**config.mk**
```make
export PLATFORM = asap7
export DESIGN_NAME = fetch_queue
export DESIGN_NICKNAME = d
export VERILOG_FILES = /design/src/rtl/fetch_queue.sv
export SDC_FILE = /design/constraint.sdc
export NUM_CORES = 1
export LEC_CHECK = 0
export ABC_AREA = 1
export ABC_CLOCK_PERIOD_IN_PS = 315
export BUFFER_PORTS_ARGS = -buffer_cell BUFx4_ASAP7_75t_R
export CAP_MARGIN = 20
export CORE_MARGIN = 1.5
export CORE_UTILIZATION = 55
export CORNER = BC
export DETAILED_ROUTE_END_ITERATION = 10
export PLACE_DENSITY = 0.76
export SYNTH_ARGS = -nofsm -noshare
export SYNTH_HDL_FRONTEND = slang
export SYNTH_SLANG_ARGS = --single-unit
```
**constraint.sdc**
```tcl
# times in ps, capacitances in fF
create_clock -name clk -period 315 [get_ports clk]
set_clock_uncertainty 5 [all_clocks]
set_input_delay 0 -clock clk [delete_from_list [all_inputs] [get_ports clk]]
set_output_delay 0 -clock clk [all_outputs]
set_load 2 [all_outputs]
```
**src/rtl/fetch_queue.sv**
```systemverilog
// Instruction-fetch front end: PC generator, synchronous IMEM request path and a DEPTH-entry prefetch FIFO.
// Optional FETCH_PERF_EN adds the saturating stall_cnt / flush_cnt performance counters.
module fetch_queue #(
  parameter int                ADDR_W   = 32,
  parameter int                INSN_W   = 32,
  parameter int                DEPTH    = 4,
  parameter logic [ADDR_W-1:0] RESET_PC = '0
) (
  input  logic              clk,
  input  logic              rst_n,
  output logic              imem_req,
  output logic [ADDR_W-1:0] imem_addr,
  input  logic [INSN_W-1:0] imem_rdata,
  output logic              out_valid,
  output logic [INSN_W-1:0] out_insn,
  output logic [ADDR_W-1:0] out_pc4,
  input  logic              out_ready,
  input  logic              redirect_valid,
  input  logic [ADDR_W-1:0] redirect_pc
`ifdef FETCH_PERF_EN
  ,
  output logic [31:0]       stall_cnt,
  output logic [31:0]       flush_cnt
`endif
);

  localparam int PTR_W = (DEPTH > 1) ? $clog2(DEPTH) : 1;
  localparam int CNT_W = $clog2(DEPTH + 1);
  localparam int OCC_W = CNT_W + 1;

  logic [ADDR_W-1:0] fetch_pc;
  logic [ADDR_W-1:0] inflight_pc;
  logic              inflight;
  logic [INSN_W-1:0] mem_insn [DEPTH];
  logic [ADDR_W-1:0] mem_pc4  [DEPTH];
  logic [PTR_W-1:0]  rd_ptr;
  logic [PTR_W-1:0]  wr_ptr;
  logic [CNT_W-1:0]  count;
  logic              pop;
  logic              push;
  logic              issue;
  logic [OCC_W-1:0]  occupancy;

  // Decode handshake: an entry transfers on every rising edge where out_valid and
  // out_ready are both high; out_valid depends only on FIFO occupancy, never on out_ready.
  assign out_valid = (count != '0);
  assign pop       = out_valid && out_ready;
  assign push      = inflight && !redirect_valid;
  assign out_insn  = mem_insn[rd_ptr];
  assign out_pc4   = mem_pc4[rd_ptr];

  // Counting the in-flight slot reserves room for every outstanding response.
  assign occupancy = OCC_W'(count) + OCC_W'(inflight) - OCC_W'(pop);
  assign issue     = rst_n && !redirect_valid && (occupancy < OCC_W'(DEPTH));
  assign imem_req  = issue;
  assign imem_addr = fetch_pc;

  always_ff @(posedge clk or negedge rst_n) begin
    if (!rst_n) begin
      fetch_pc    <= RESET_PC;
      inflight_pc <= RESET_PC;
      inflight    <= 1'b0;
      rd_ptr      <= '0;
      wr_ptr      <= '0;
      count       <= '0;
      for (int i = 0; i < DEPTH; i++) begin
        mem_insn[i] <= '0;
        mem_pc4[i]  <= '0;
      end
    end else begin
      inflight    <= issue;
      inflight_pc <= fetch_pc;
      if (issue) begin
        fetch_pc <= fetch_pc + ADDR_W'(4);
      end
      if (push) begin
        mem_insn[wr_ptr] <= imem_rdata;
        mem_pc4[wr_ptr]  <= inflight_pc + ADDR_W'(4);
        wr_ptr           <= wr_ptr + PTR_W'(1);
      end
      // A redirect drops queued entries; a coinciding pop has still been handed to decode.
      if (redirect_valid) begin
        fetch_pc <= redirect_pc;
        count    <= '0;
        rd_ptr   <= wr_ptr;
      end else begin
        count <= count + CNT_W'(push) - CNT_W'(pop);
        if (pop) begin
          rd_ptr <= rd_ptr + PTR_W'(1);
        end
      end
    end
  end

  overflow_guard: assert property (@(posedge clk) disable iff (!rst_n)
    !(push && !pop && count == CNT_W'(DEPTH)));

`ifdef FETCH_PERF_EN
  always_ff @(posedge clk or negedge rst_n) begin
    if (!rst_n) begin
      stall_cnt <= '0;
      flush_cnt <= '0;
    end else begin
      if (out_valid && !out_ready && stall_cnt != '1) begin
        stall_cnt <= stall_cnt + 32'd1;
      end
      // Only redirects that actually throw work away count as flushes.
      if (redirect_valid && (out_valid || inflight) && flush_cnt != '1) begin
        flush_cnt <= flush_cnt + 32'd1;
      end
    end
  end
`endif

endmodule

```
==> impl_metrics.env, run 1 <==
export IMPL_synth_seq_cells=328
export IMPL_wl_m2_um=1880
export IMPL_required_ps=310
export IMPL_grt_total_usage_pct=12.1
export IMPL_drtAntennaViolNets=0
export IMPL_rows=78
export IMPL_drv_cap=0
export IMPL_root_buffer="BUFx4"
export IMPL_drtIter0Drc=438
export IMPL_hold_ws_ps=-0.0780
export IMPL_fin_nets=2621
export IMPL_synth_area_per_cell_um2=0.147
export IMPL_reg2reg_from="inflight$_DFF_PN0_"
export IMPL_crit_path_start_kind="flop"
export IMPL_core_area_um2=446
export IMPL_first_global_vias=18000
export IMPL_path_cells="BUFx3 > AND4x1 > OAI21x1 > NAND2x2 > NOR2x2 > BUFx4f > BUFx4"
export IMPL_synth_top_cells_by_area="DFFASRHQNx1 (50%), AO21x1 (17%), NOR2x1 (8.0%)"
export IMPL_synth_cell_types=34
export IMPL_slowest_delay_ps=43
export IMPL_powerDensity_nw_per_um2=26600
export IMPL_cts_tree="done"
export IMPL_multiInputGateArea_um2=111
export IMPL_critical_path_slowest_cell="DFFASRHQNx1"
export IMPL_fillers=2116
export IMPL_p_leak_nw=151
export IMPL_wire_per_inst_um=2.19
export IMPL_finalWirelength_um=5990
export IMPL_drv_slew=0
export IMPL_violations="negative hold slack"
export IMPL_die_width_um=24.2
export IMPL_cts_path_max_buffers=3
export IMPL_synthCells=1688
export IMPL_synth_top_area_share_pct=50.2
export IMPL_first_pass_iters=4
export IMPL_rsz0062_at_grt="no"
export IMPL_area_growth_syn_to_layout_pct=28.6
export IMPL_critical_path_class="flop to primary output"
export IMPL_gp_congestion=0.567
export IMPL_cts_buffers=39
export IMPL_syn_cell_area_um2=248
export IMPL_ios=166
export IMPL_wl_m3_um=3200
export IMPL_grt_pass1_wl_um=9380
export IMPL_hold_path_class="input port to async pin"
export IMPL_drc=0
export IMPL_timing_final_ws_setup_ps=18.3
export IMPL_drive_gt1_share_pct=31.3
export IMPL_cts_sinks=328
export IMPL_wl_m4_um=713
export IMPL_yosys_warnings=1
export IMPL_grt_ovfl_total=0
export IMPL_regArea_um2=124
export IMPL_antenna_cells=0
export IMPL_grt_max_degree=131
export IMPL_worstPathArrival_ps=292
export IMPL_layout_min_cycle_time_ps=297
export IMPL_finalSetupViolations=0
export IMPL_status="finished, violations left"
export IMPL_place_ws_ps=51.6
export IMPL_route_vias_total=19000
export IMPL_tightest_slew_ps=270
export IMPL_seq_area_frac_synth_pct=50.2
export IMPL_viasPerCell=6.96
export IMPL_clk_pin_slew_worst_paths_ps=12
export IMPL_fin_crit_sh_pct=94.2
export IMPL_yosysTopAreaCell="DFFASRHQNx1"
export IMPL_reg2reg_slack_ps=30
export IMPL_slew_limit_headroom_pct=15.7
export IMPL_timing_rr_end="mem_insn[6]$_DFFE_PN0P_"
export IMPL_hpwl_um=3420
export IMPL_die_height_um=24.2
export IMPL_io_buffers=165
export IMPL_clk_latency_ps=75
export IMPL_max_vdd_ir_drop_v=0.0148
export IMPL_hold_violations=1
export IMPL_fmax_ghz=3.37
export IMPL_cp_end_kind="primary output"
export IMPL_ff2ff_path_depth=6
export IMPL_cp_max_fo=14
export IMPL_htreeDepth=2
export IMPL_die_area_um2=587
export IMPL_tns_ps=0
export IMPL_start_util_pct=55.6
worst max path at each step:
stage / cells past startpoint / start / to
final: 7 / count[0]$_DFF_PN0_ / imem_req
after global routing: 6 / inflight$_DFF_PN0_ / mem_insn[6]$_DFFE_PN0P_
after CTS: 7 / count[1]$_DFF_PN0_ / imem_req
after detailed placement: 9 / count[1]$_DFF_PN0_ / imem_addr[24]$_DFFE_PN0P_
after global placement: 9 / count[1]$_DFF_PN0_ / imem_addr[24]$_DFFE_PN0P_
after floorplan: 9 / inflight_pc[2]$_DFF_PN0_ / mem_pc4[125]$_DFFE_PN0P_
power by group:
part | total (mW) | switching (mW) | internal (mW)
combinational | 4.13 | 1.92 | 2.21
clock | 1.33 | 0.556 | 0.776
sequential | 3.01 | 0.487 | 2.53
placed cells by master (no fill, tap or decap), types with 2 or more instances in the layout:
| master | synthesis | routed |
|---|---|---|
| NAND2x1 | 121 | 121 |
| AND3x1 | 16 | 12 |
| AO21x1 | 484 | 484 |
| TIEHIx1 | 1 | 328 |
| BUFx3 | 18 | 12 |
| OAI21x1 | 64 | 64 |
| BUFx12 | 0 | 2 |
| NOR3x1 | 9 | 9 |
| AOI22x1 | 12 | 12 |
| BUFx2 | 87 | 425 |
| NOR2x1 | 228 | 228 |
| AO22x1 | 3 | 3 |
| NAND2x2 | 9 | 9 |
| BUFx4 | 0 | 169 |
| BUFx8 | 0 | 45 |
| OR2x2 | 4 | 4 |
| OR4x1 | 14 | 14 |
| OA21x2 | 14 | 14 |
| NOR2x2 | 7 | 7 |
| XNOR2x2 | 7 | 7 |
| INVx2 | 4 | 5 |
| NAND3x1 | 11 | 11 |
| XOR2x2 | 25 | 25 |
| AND3x2 | 0 | 4 |
| AOI21x1 | 48 | 48 |
| INVx3 | 1 | 3 |
| DFFASRHQNx1 | 328 | 328 |
| INVx1 | 102 | 100 |
| BUFx6f | 0 | 14 |
| AND2x2 | 57 | 57 |
| AND4x1 | 4 | 4 |
| NAND3x2 | 2 | 2 |
stage by stage:
step / instance area (um^2) / hold slack (ps) / cells / power (mW) / util, %
after global placement: 278 / -4.80 / 2253 / 6.88 / 62.4
after CTS: 318 / 0.00435 / 2731 / 8.46 / 71.4
after global routing: 319 / 0.259 / 2734 / 8.76 / 71.4
after detailed placement: 278 / -5.26 / 2253 / 6.91 / 62.4
final: 319 / -0.0780 / 2734 / 8.48 / 71.4
after floorplan: 262 / -21.9 / 2015 / 5.94 / -
layout make-up:
class | count | area share (%)
timing repair buffer | 603 | 15.7
tap | 156 | 1.43
clock inverter | 2 | 0.0504
multi-input combinational | 1145 | 34.7
clock buffer | 65 | 3.08
sequential | 328 | 39.0
tie | 328 | 4.50
inverter | 107 | 1.51
registers in the layout, summed over array words and instances, names as in the netlist:
signal       count
mem_insn       128
mem_pc4        128
imem_addr       32
inflight_pc     32
count            3
rd_ptr           2
wr_ptr           2
inflight         1
synth_stat cells (all sizes together):
library cell and n:
AOI221 1, AND4 4, NOR3 10, XOR2 26
AND3 16, OA21 14, INV 107, AO22 3
DFFASRHQN 328, TIEHI 1, FA 1, AND5 1
NAND2 130, NOR2 235, NAND3 13, AOI22 12
AND2 58, BUF 107, OAI21 64, OR2 4
AO21 484, OR4 14, AOI21 48, XNOR2 7
cells by family after synthesis:
| kind of cell | Yosys count | share of synthesized area (%) |
|---|---|---|
| xor+xnor | 33 | 2.14 |
| other cells | 1 | 0.0177 |
| fa+ha+maj | 1 | 0.0824 |
| simple gates | 485 | 18.5 |
| compound gates | 626 | 23.9 |
| buf+inv | 214 | 5.21 |
| flops | 328 | 50.2 |
repair_timing:
action / 4_1_cts / 5_1_grt
hold buffers: 411 / 1
setup endpoints to repair: 0 / 1
setup buffers: 0 / 2
resized for setup: 0 / 1
endpoints found under the hold margin: 488 / 1
critical path, delay by kind of cell (launching register included):
kind / cells / cell delay, ps
AOI/OAI and AO/OA: 1 / 11
buffers and inverters: 3 / 77
DFF: 1 / 43
and+or+nand+nor: 3 / 75
layer usage:
metal / global-route usage, % / vias to the layer above
M1: - / 6988
M3: 27.0 / 1364
M6: 0 / 0
M7: 0 / -
M4: 2.59 / 179
M2: 26.7 / 10500
M5: 2.79 / 4
No activity file was read; power rests on OpenSTA's default activity.
==> inputs of run 2 (changes only) <==
BUFFER_PORTS_ARGS = -buffer_cell BUFx2_ASAP7_75t_R   (was -buffer_cell BUFx4_ASAP7_75t_R)
PLACE_DENSITY = unset   (was 0.76)
PLACE_DENSITY_LB_ADDON = 0.12   (was unset)
==> impl_metrics.env, run 2 (synthesis results as in run 1) <==
export IMPL_use_m4_pct=2.85
export IMPL_route_vias_total=18900
export IMPL_required_ps=310
export IMPL_p_leak_nw=146
export IMPL_final_common_cell="BUFx2"
export IMPL_worstPathArrival_ps=295
export IMPL_final_cell_mix="BUFx2 (607), AO21x1 (484), DFFASRHQNx1 (328), TIEHIx1 (328), NOR2x1 (228)"
export IMPL_fin_nets=2635
export IMPL_drtIter0Drc=453
export IMPL_slowest_delay_ps=54
export IMPL_path_cells="AND2x2 > AO21x1 > AND2x2 > NAND2x2 > NOR2x2 > BUFx4f > BUFx2"
export IMPL_first_pass_iters=4
export IMPL_powerDensity_nw_per_um2=26400
export IMPL_crit_path_frequent_cell="AND2x2"
export IMPL_wire_per_inst_um=2.16
export IMPL_die_width_um=24.2
export IMPL_critical_path_class="flop to primary output"
export IMPL_max_vdd_ir_drop_v=0.0134
export IMPL_viasPerCell=6.87
export IMPL_grt_max_degree=131
export IMPL_hold_ws_ps=3.65
export IMPL_area_growth_syn_to_layout_pct=27.3
export IMPL_grt_m3_usage_pct=27.0
export IMPL_tightest_slew_ps=308
export IMPL_drive_gt1_share_pct=31.8
export IMPL_wl_m4_um=695
export IMPL_rows=78
export IMPL_hold_violations=0
export IMPL_hold_path_class="input port to flop"
export IMPL_slew_limit_headroom_pct=3.81
export IMPL_cp_max_fo=15
export IMPL_hpwl_um=3420
export IMPL_io_buffers=165
export IMPL_wl_m3_um=3170
export IMPL_clk_pin_slew_worst_paths_ps=16
export IMPL_antenna_cells=0
export IMPL_finalSetupViolations=0
export IMPL_wl_m2_um=1910
export IMPL_reg2reg_slack_ps=35
export IMPL_drc=0
export IMPL_grt_ovfl_total=0
export IMPL_fmax_ghz=3.33
export IMPL_drtAntennaViolNets=0
export IMPL_tns_ps=0
export IMPL_crit_path_start_kind="flop"
export IMPL_rsz0062_at_grt="no"
export IMPL_grt_total_usage_pct=12.1
export IMPL_critical_path_slowest_cell="DFFASRHQNx1"
export IMPL_layout_min_cycle_time_ps=300
export IMPL_start_util_pct=55.6
export IMPL_drv_slew=0
export IMPL_core_area_um2=446
export IMPL_ios=166
export IMPL_first_global_vias=18000
export IMPL_htreeDepth=2
export IMPL_cts_path_max_buffers=3
export IMPL_cts_tree="done"
export IMPL_place_ws_ps=60.1
export IMPL_timing_final_ws_setup_ps=15.0
export IMPL_design_area_um2=315
export IMPL_largestRegisters="mem_insn (128), mem_pc4 (128)"
export IMPL_drv_cap=0
export IMPL_finalWirelength_um=5950
export IMPL_gp_congestion=0.565
export IMPL_cts_buffers=39
export IMPL_root_buffer="BUFx4"
export IMPL_cp_end_kind="primary output"
export IMPL_place_area_um2=273
export IMPL_grt_busiest_layer="M3"
export IMPL_fin_crit_sh_pct=95.2
export IMPL_grt_pass1_wl_um=9340
export IMPL_die_area_um2=587
export IMPL_status="finished clean"
export IMPL_cts_sinks=328
export IMPL_clk_latency_ps=75
export IMPL_die_height_um=24.2
export IMPL_m2_usage_pct=26.9
run 2: cell type report:
class,count,area (um^2)
Timing Repair Buffer,617,46.0
Tie cell,328,14.3
Fill cell,2245,130
Clock inverter,1,0.0729
Inverter,107,4.81
Clock buffer,69,10.8
Multi-Input combinational cell,1145,111
Tap cell,156,4.55
Sequential cell,328,124
run 2: critical path, delay by kind of cell, from the launching register on:
| kind | cells | cell delay [ps] |
|---|---|---|
| AND/OR/NAND/NOR | 4 | 90 |
| flip-flops | 1 | 54 |
| buffers and inverters | 2 | 54 |
| AO/OA/AOI/OAI | 1 | 15 |
run 2: what timing repair did:
action / in CTS / in global routing
resized for setup: 0 / 1
hold endpoints to repair: 494 / 0
setup buffers: 0 / 0
endpoints found under the setup margin: 0 / 1
hold buffers: 430 / 0
run 2: power by group:
part	total, mW	switching, mW	internal, mW
Combinational	3.90	1.91	1.99
Sequential	3.01	0.481	2.53
Clock	1.43	0.563	0.866
Total	8.34	2.96	5.38
run 2: worst paths after layout:
path                                               start                        end  cells after the start
worst max-delay path                  count[1]$_DFF_PN0_                   imem_req                      7
worst min-delay path                     redirect_pc[25]  imem_addr[25]$_DFFE_PN0P_                      9
worst max register to register        count[1]$_DFF_PN0_  imem_addr[26]$_DFFE_PN0P_                     11
worst min register to register  imem_addr[0]$_DFFE_PN0P_   inflight_pc[0]$_DFF_PN0_                      1
max in group asynchronous                          rst_n    mem_pc4[14]$_DFFE_PN0P_                      7
min in group asynchronous                          rst_n   mem_insn[74]$_DFFE_PN0P_                      6
run 2: per-layer routing:
layer | vias to the layer above | part of all wire, %
M5 | 2 | 3.0
M1 | 7019 | -
M7 | - | 0
M2 | 10400 | 32
M4 | 156 | 12
M6 | 0 | 0
M3 | 1301 | 53
run 2: stage by stage:
stage	utilization (%)	instances	total power, mW
2_1_floorplan	-	2015	5.94
3_3_place_gp	61.3	2251	6.66
3_5_place_dp	61.3	2251	6.69
4_1_cts	70.8	2751	8.34
5_1_grt	70.8	2751	8.62
6_report	70.8	2751	8.34
==> inputs of run 3 (changes only) <==
ABC_CLOCK_PERIOD_IN_PS = unset   (was 315)
RECOVER_POWER = 25   (was unset)
==> impl_metrics.env, run 3 (synthesis results as in run 1) <==
export IMPL_area_growth_syn_to_layout_pct=27.2
export IMPL_tns_ps=0
export IMPL_crit_path_start_kind="flop"
export IMPL_p_leak_nw=146
export IMPL_drc=0
export IMPL_power_share_sequential_pct=36.2
export IMPL_wl_m4_um=692
export IMPL_wl_m2_um=1920
export IMPL_worstPathArrival_ps=295
export IMPL_grt_ovfl_total=0
export IMPL_drv_cap=2
export IMPL_first_global_vias=18000
export IMPL_design_area_um2=315
export IMPL_grt_pass1_wl_um=9340
export IMPL_ff2ff_path_depth=11
export IMPL_place_area_um2=273
export IMPL_ios=166
export IMPL_hold_depth=9
export IMPL_die_width_um=24.2
export IMPL_tightest_slew_ps=456
export IMPL_powerDensity_nw_per_um2=26400
export IMPL_core_area_um2=446
export IMPL_cp_end_kind="primary output"
export IMPL_slew_limit_headroom_pct=-42.6
export IMPL_fin_crit_sh_pct=95.2
export IMPL_cts_tree="done"
export IMPL_swShare_pct=35.4
export IMPL_root_buffer="BUFx4"
export IMPL_clkPwrFrac_pct=17.1
export IMPL_max_vdd_ir_drop_v=0.0133
export IMPL_first_pass_iters=4
export IMPL_timing_rr_end="imem_addr[26]$_DFFE_PN0P_"
export IMPL_critical_path_class="flop to primary output"
export IMPL_design_power_total_mw=8.34
export IMPL_grt_total_usage_pct=12.1
export IMPL_die_area_um2=587
export IMPL_htreeDepth=2
export IMPL_die_height_um=24.2
export IMPL_cts_buffers=39
export IMPL_cts_sinks=328
export IMPL_hold_path_class="input port to flop"
export IMPL_clk_pin_slew_worst_paths_ps=15
export IMPL_layout_min_cycle_time_ps=300
export IMPL_reg2reg_slack_ps=34
export IMPL_wire_per_inst_um=2.16
export IMPL_p_sw_mw=2.95
export IMPL_route_vias_total=19000
export IMPL_hp_start="redirect_pc[25]"
export IMPL_grt_max_degree=131
export IMPL_stdcell_count=2751
export IMPL_final_common_cell="BUFx2"
export IMPL_cts_path_max_buffers=3
export IMPL_internal_power_mw=5.39
export IMPL_largestRegisters="mem_insn (128), mem_pc4 (128)"
export IMPL_finalWirelength_um=5950
export IMPL_hpwl_um=3420
export IMPL_cp_max_fo=15
export IMPL_violations="max-capacitance violations, max-slew violations"
export IMPL_drv_slew=232
export IMPL_gp_congestion=0.565
export IMPL_viasPerCell=6.90
export IMPL_antenna_cells=0
export IMPL_drtIter0Drc=399
export IMPL_place_inst=2251
export IMPL_final_cell_mix="BUFx2 (611), AO21x1 (484), DFFASRHQNx1 (328), TIEHIx1 (328), NOR2x1 (228)"
export IMPL_rows=78
export IMPL_fmax_ghz=3.34
export IMPL_drive_gt1_share_pct=31.8
export IMPL_reg2reg_from="count[1]$_DFF_PN0_"
export IMPL_start_util_pct=55.6
export IMPL_p_comb_share_pct=46.7
export IMPL_io_buffers=165
export IMPL_postCtsSetupRepairBufs=0
export IMPL_clk_latency_ps=74
export IMPL_rsz0062_at_grt="no"
export IMPL_min_to="imem_addr[25]$_DFFE_PN0P_"
export IMPL_status="finished, violations left"
export IMPL_wl_m3_um=3160
export IMPL_drtAntennaViolNets=0
export IMPL_fin_nets=2635
export IMPL_post_route_util_pct=70.7
export IMPL_finalSetupViolations=0
export IMPL_required_ps=310
export IMPL_hold_violations=0
## run 3: changes by cell type in the layout (fill, tap and decap cells not counted)
cell    before  now
INVx1      100  101
INVx2        5    4
BUFx2      607  611
BUFx3       10    9
BUFx6f      12    9
## run 3: layout make-up
cell class	count	area, um^2
clock inverter	1	0.0729
timing repair buffer	617	45.8
clock buffer	69	10.8
inverter	107	4.80
multi-input combinational	1145	111
sequential	328	124
tie	328	14.3
fill	2250	131
tap	156	4.55
## run 3: metrics by stage
step,hold WS [ps],setup slack [ps]
global route,0.894,4.03
finish,4.45,15.3
detailed placement,-0.276,60.1
floorplan,-21.9,91.1
CTS,0.166,10.1
global placement,0.0849,62.9
## run 3: what timing repair did
action                                 CTS  global route
setup endpoints to repair                0             1
endpoints found under the hold margin  494             0
hold buffers                           430             0
gates resized for setup                  0             1
## run 3: worst max-delay path: stages (launching register included)
cell	delay, ps
DFFASRHQNx1	54
AND2x2	25
AO21x1	15
AND2x2	17
NAND2x2	26
NOR2x2	22
BUFx4f	30
BUFx2	24
## run 3: power by group through the flow
stage                     Clock (mW)  Combinational, mW  Sequential [mW]
after floorplan                    0               2.97             2.98
after global routing            1.49               4.08             3.05
final                           1.43               3.89             3.01
after global placement             0               3.63             3.02
after detailed placement           0               3.66             3.04
after CTS                       1.44               3.90             3.01
## run 3: per-layer routing
layer	share of wire, %	vias up	global-route usage (%)
M5	3.0	0	2.16
M1	-	7019	-
M4	12	171	2.85
M3	53	1334	27.0
M6	0	0	0
M2	32	10500	26.9
M7	0	-	0
## run 3: worst max-delay path by stage
| stage | from | end | slack [ps] |
|---|---|---|---|
| CTS | count[1]$_DFF_PN0_ | imem_req | 10 |
| finish | count[1]$_DFF_PN0_ | imem_req | 15 |
| global placement | count[1]$_DFF_PN0_ | imem_addr[22]$_DFFE_PN0P_ | 63 |
| floorplan | inflight_pc[2]$_DFF_PN0_ | mem_pc4[125]$_DFFE_PN0P_ | 91 |
| global route | count[1]$_DFF_PN0_ | imem_req | 4 |
| detailed placement | count[1]$_DFF_PN0_ | imem_addr[22]$_DFFE_PN0P_ | 60 |
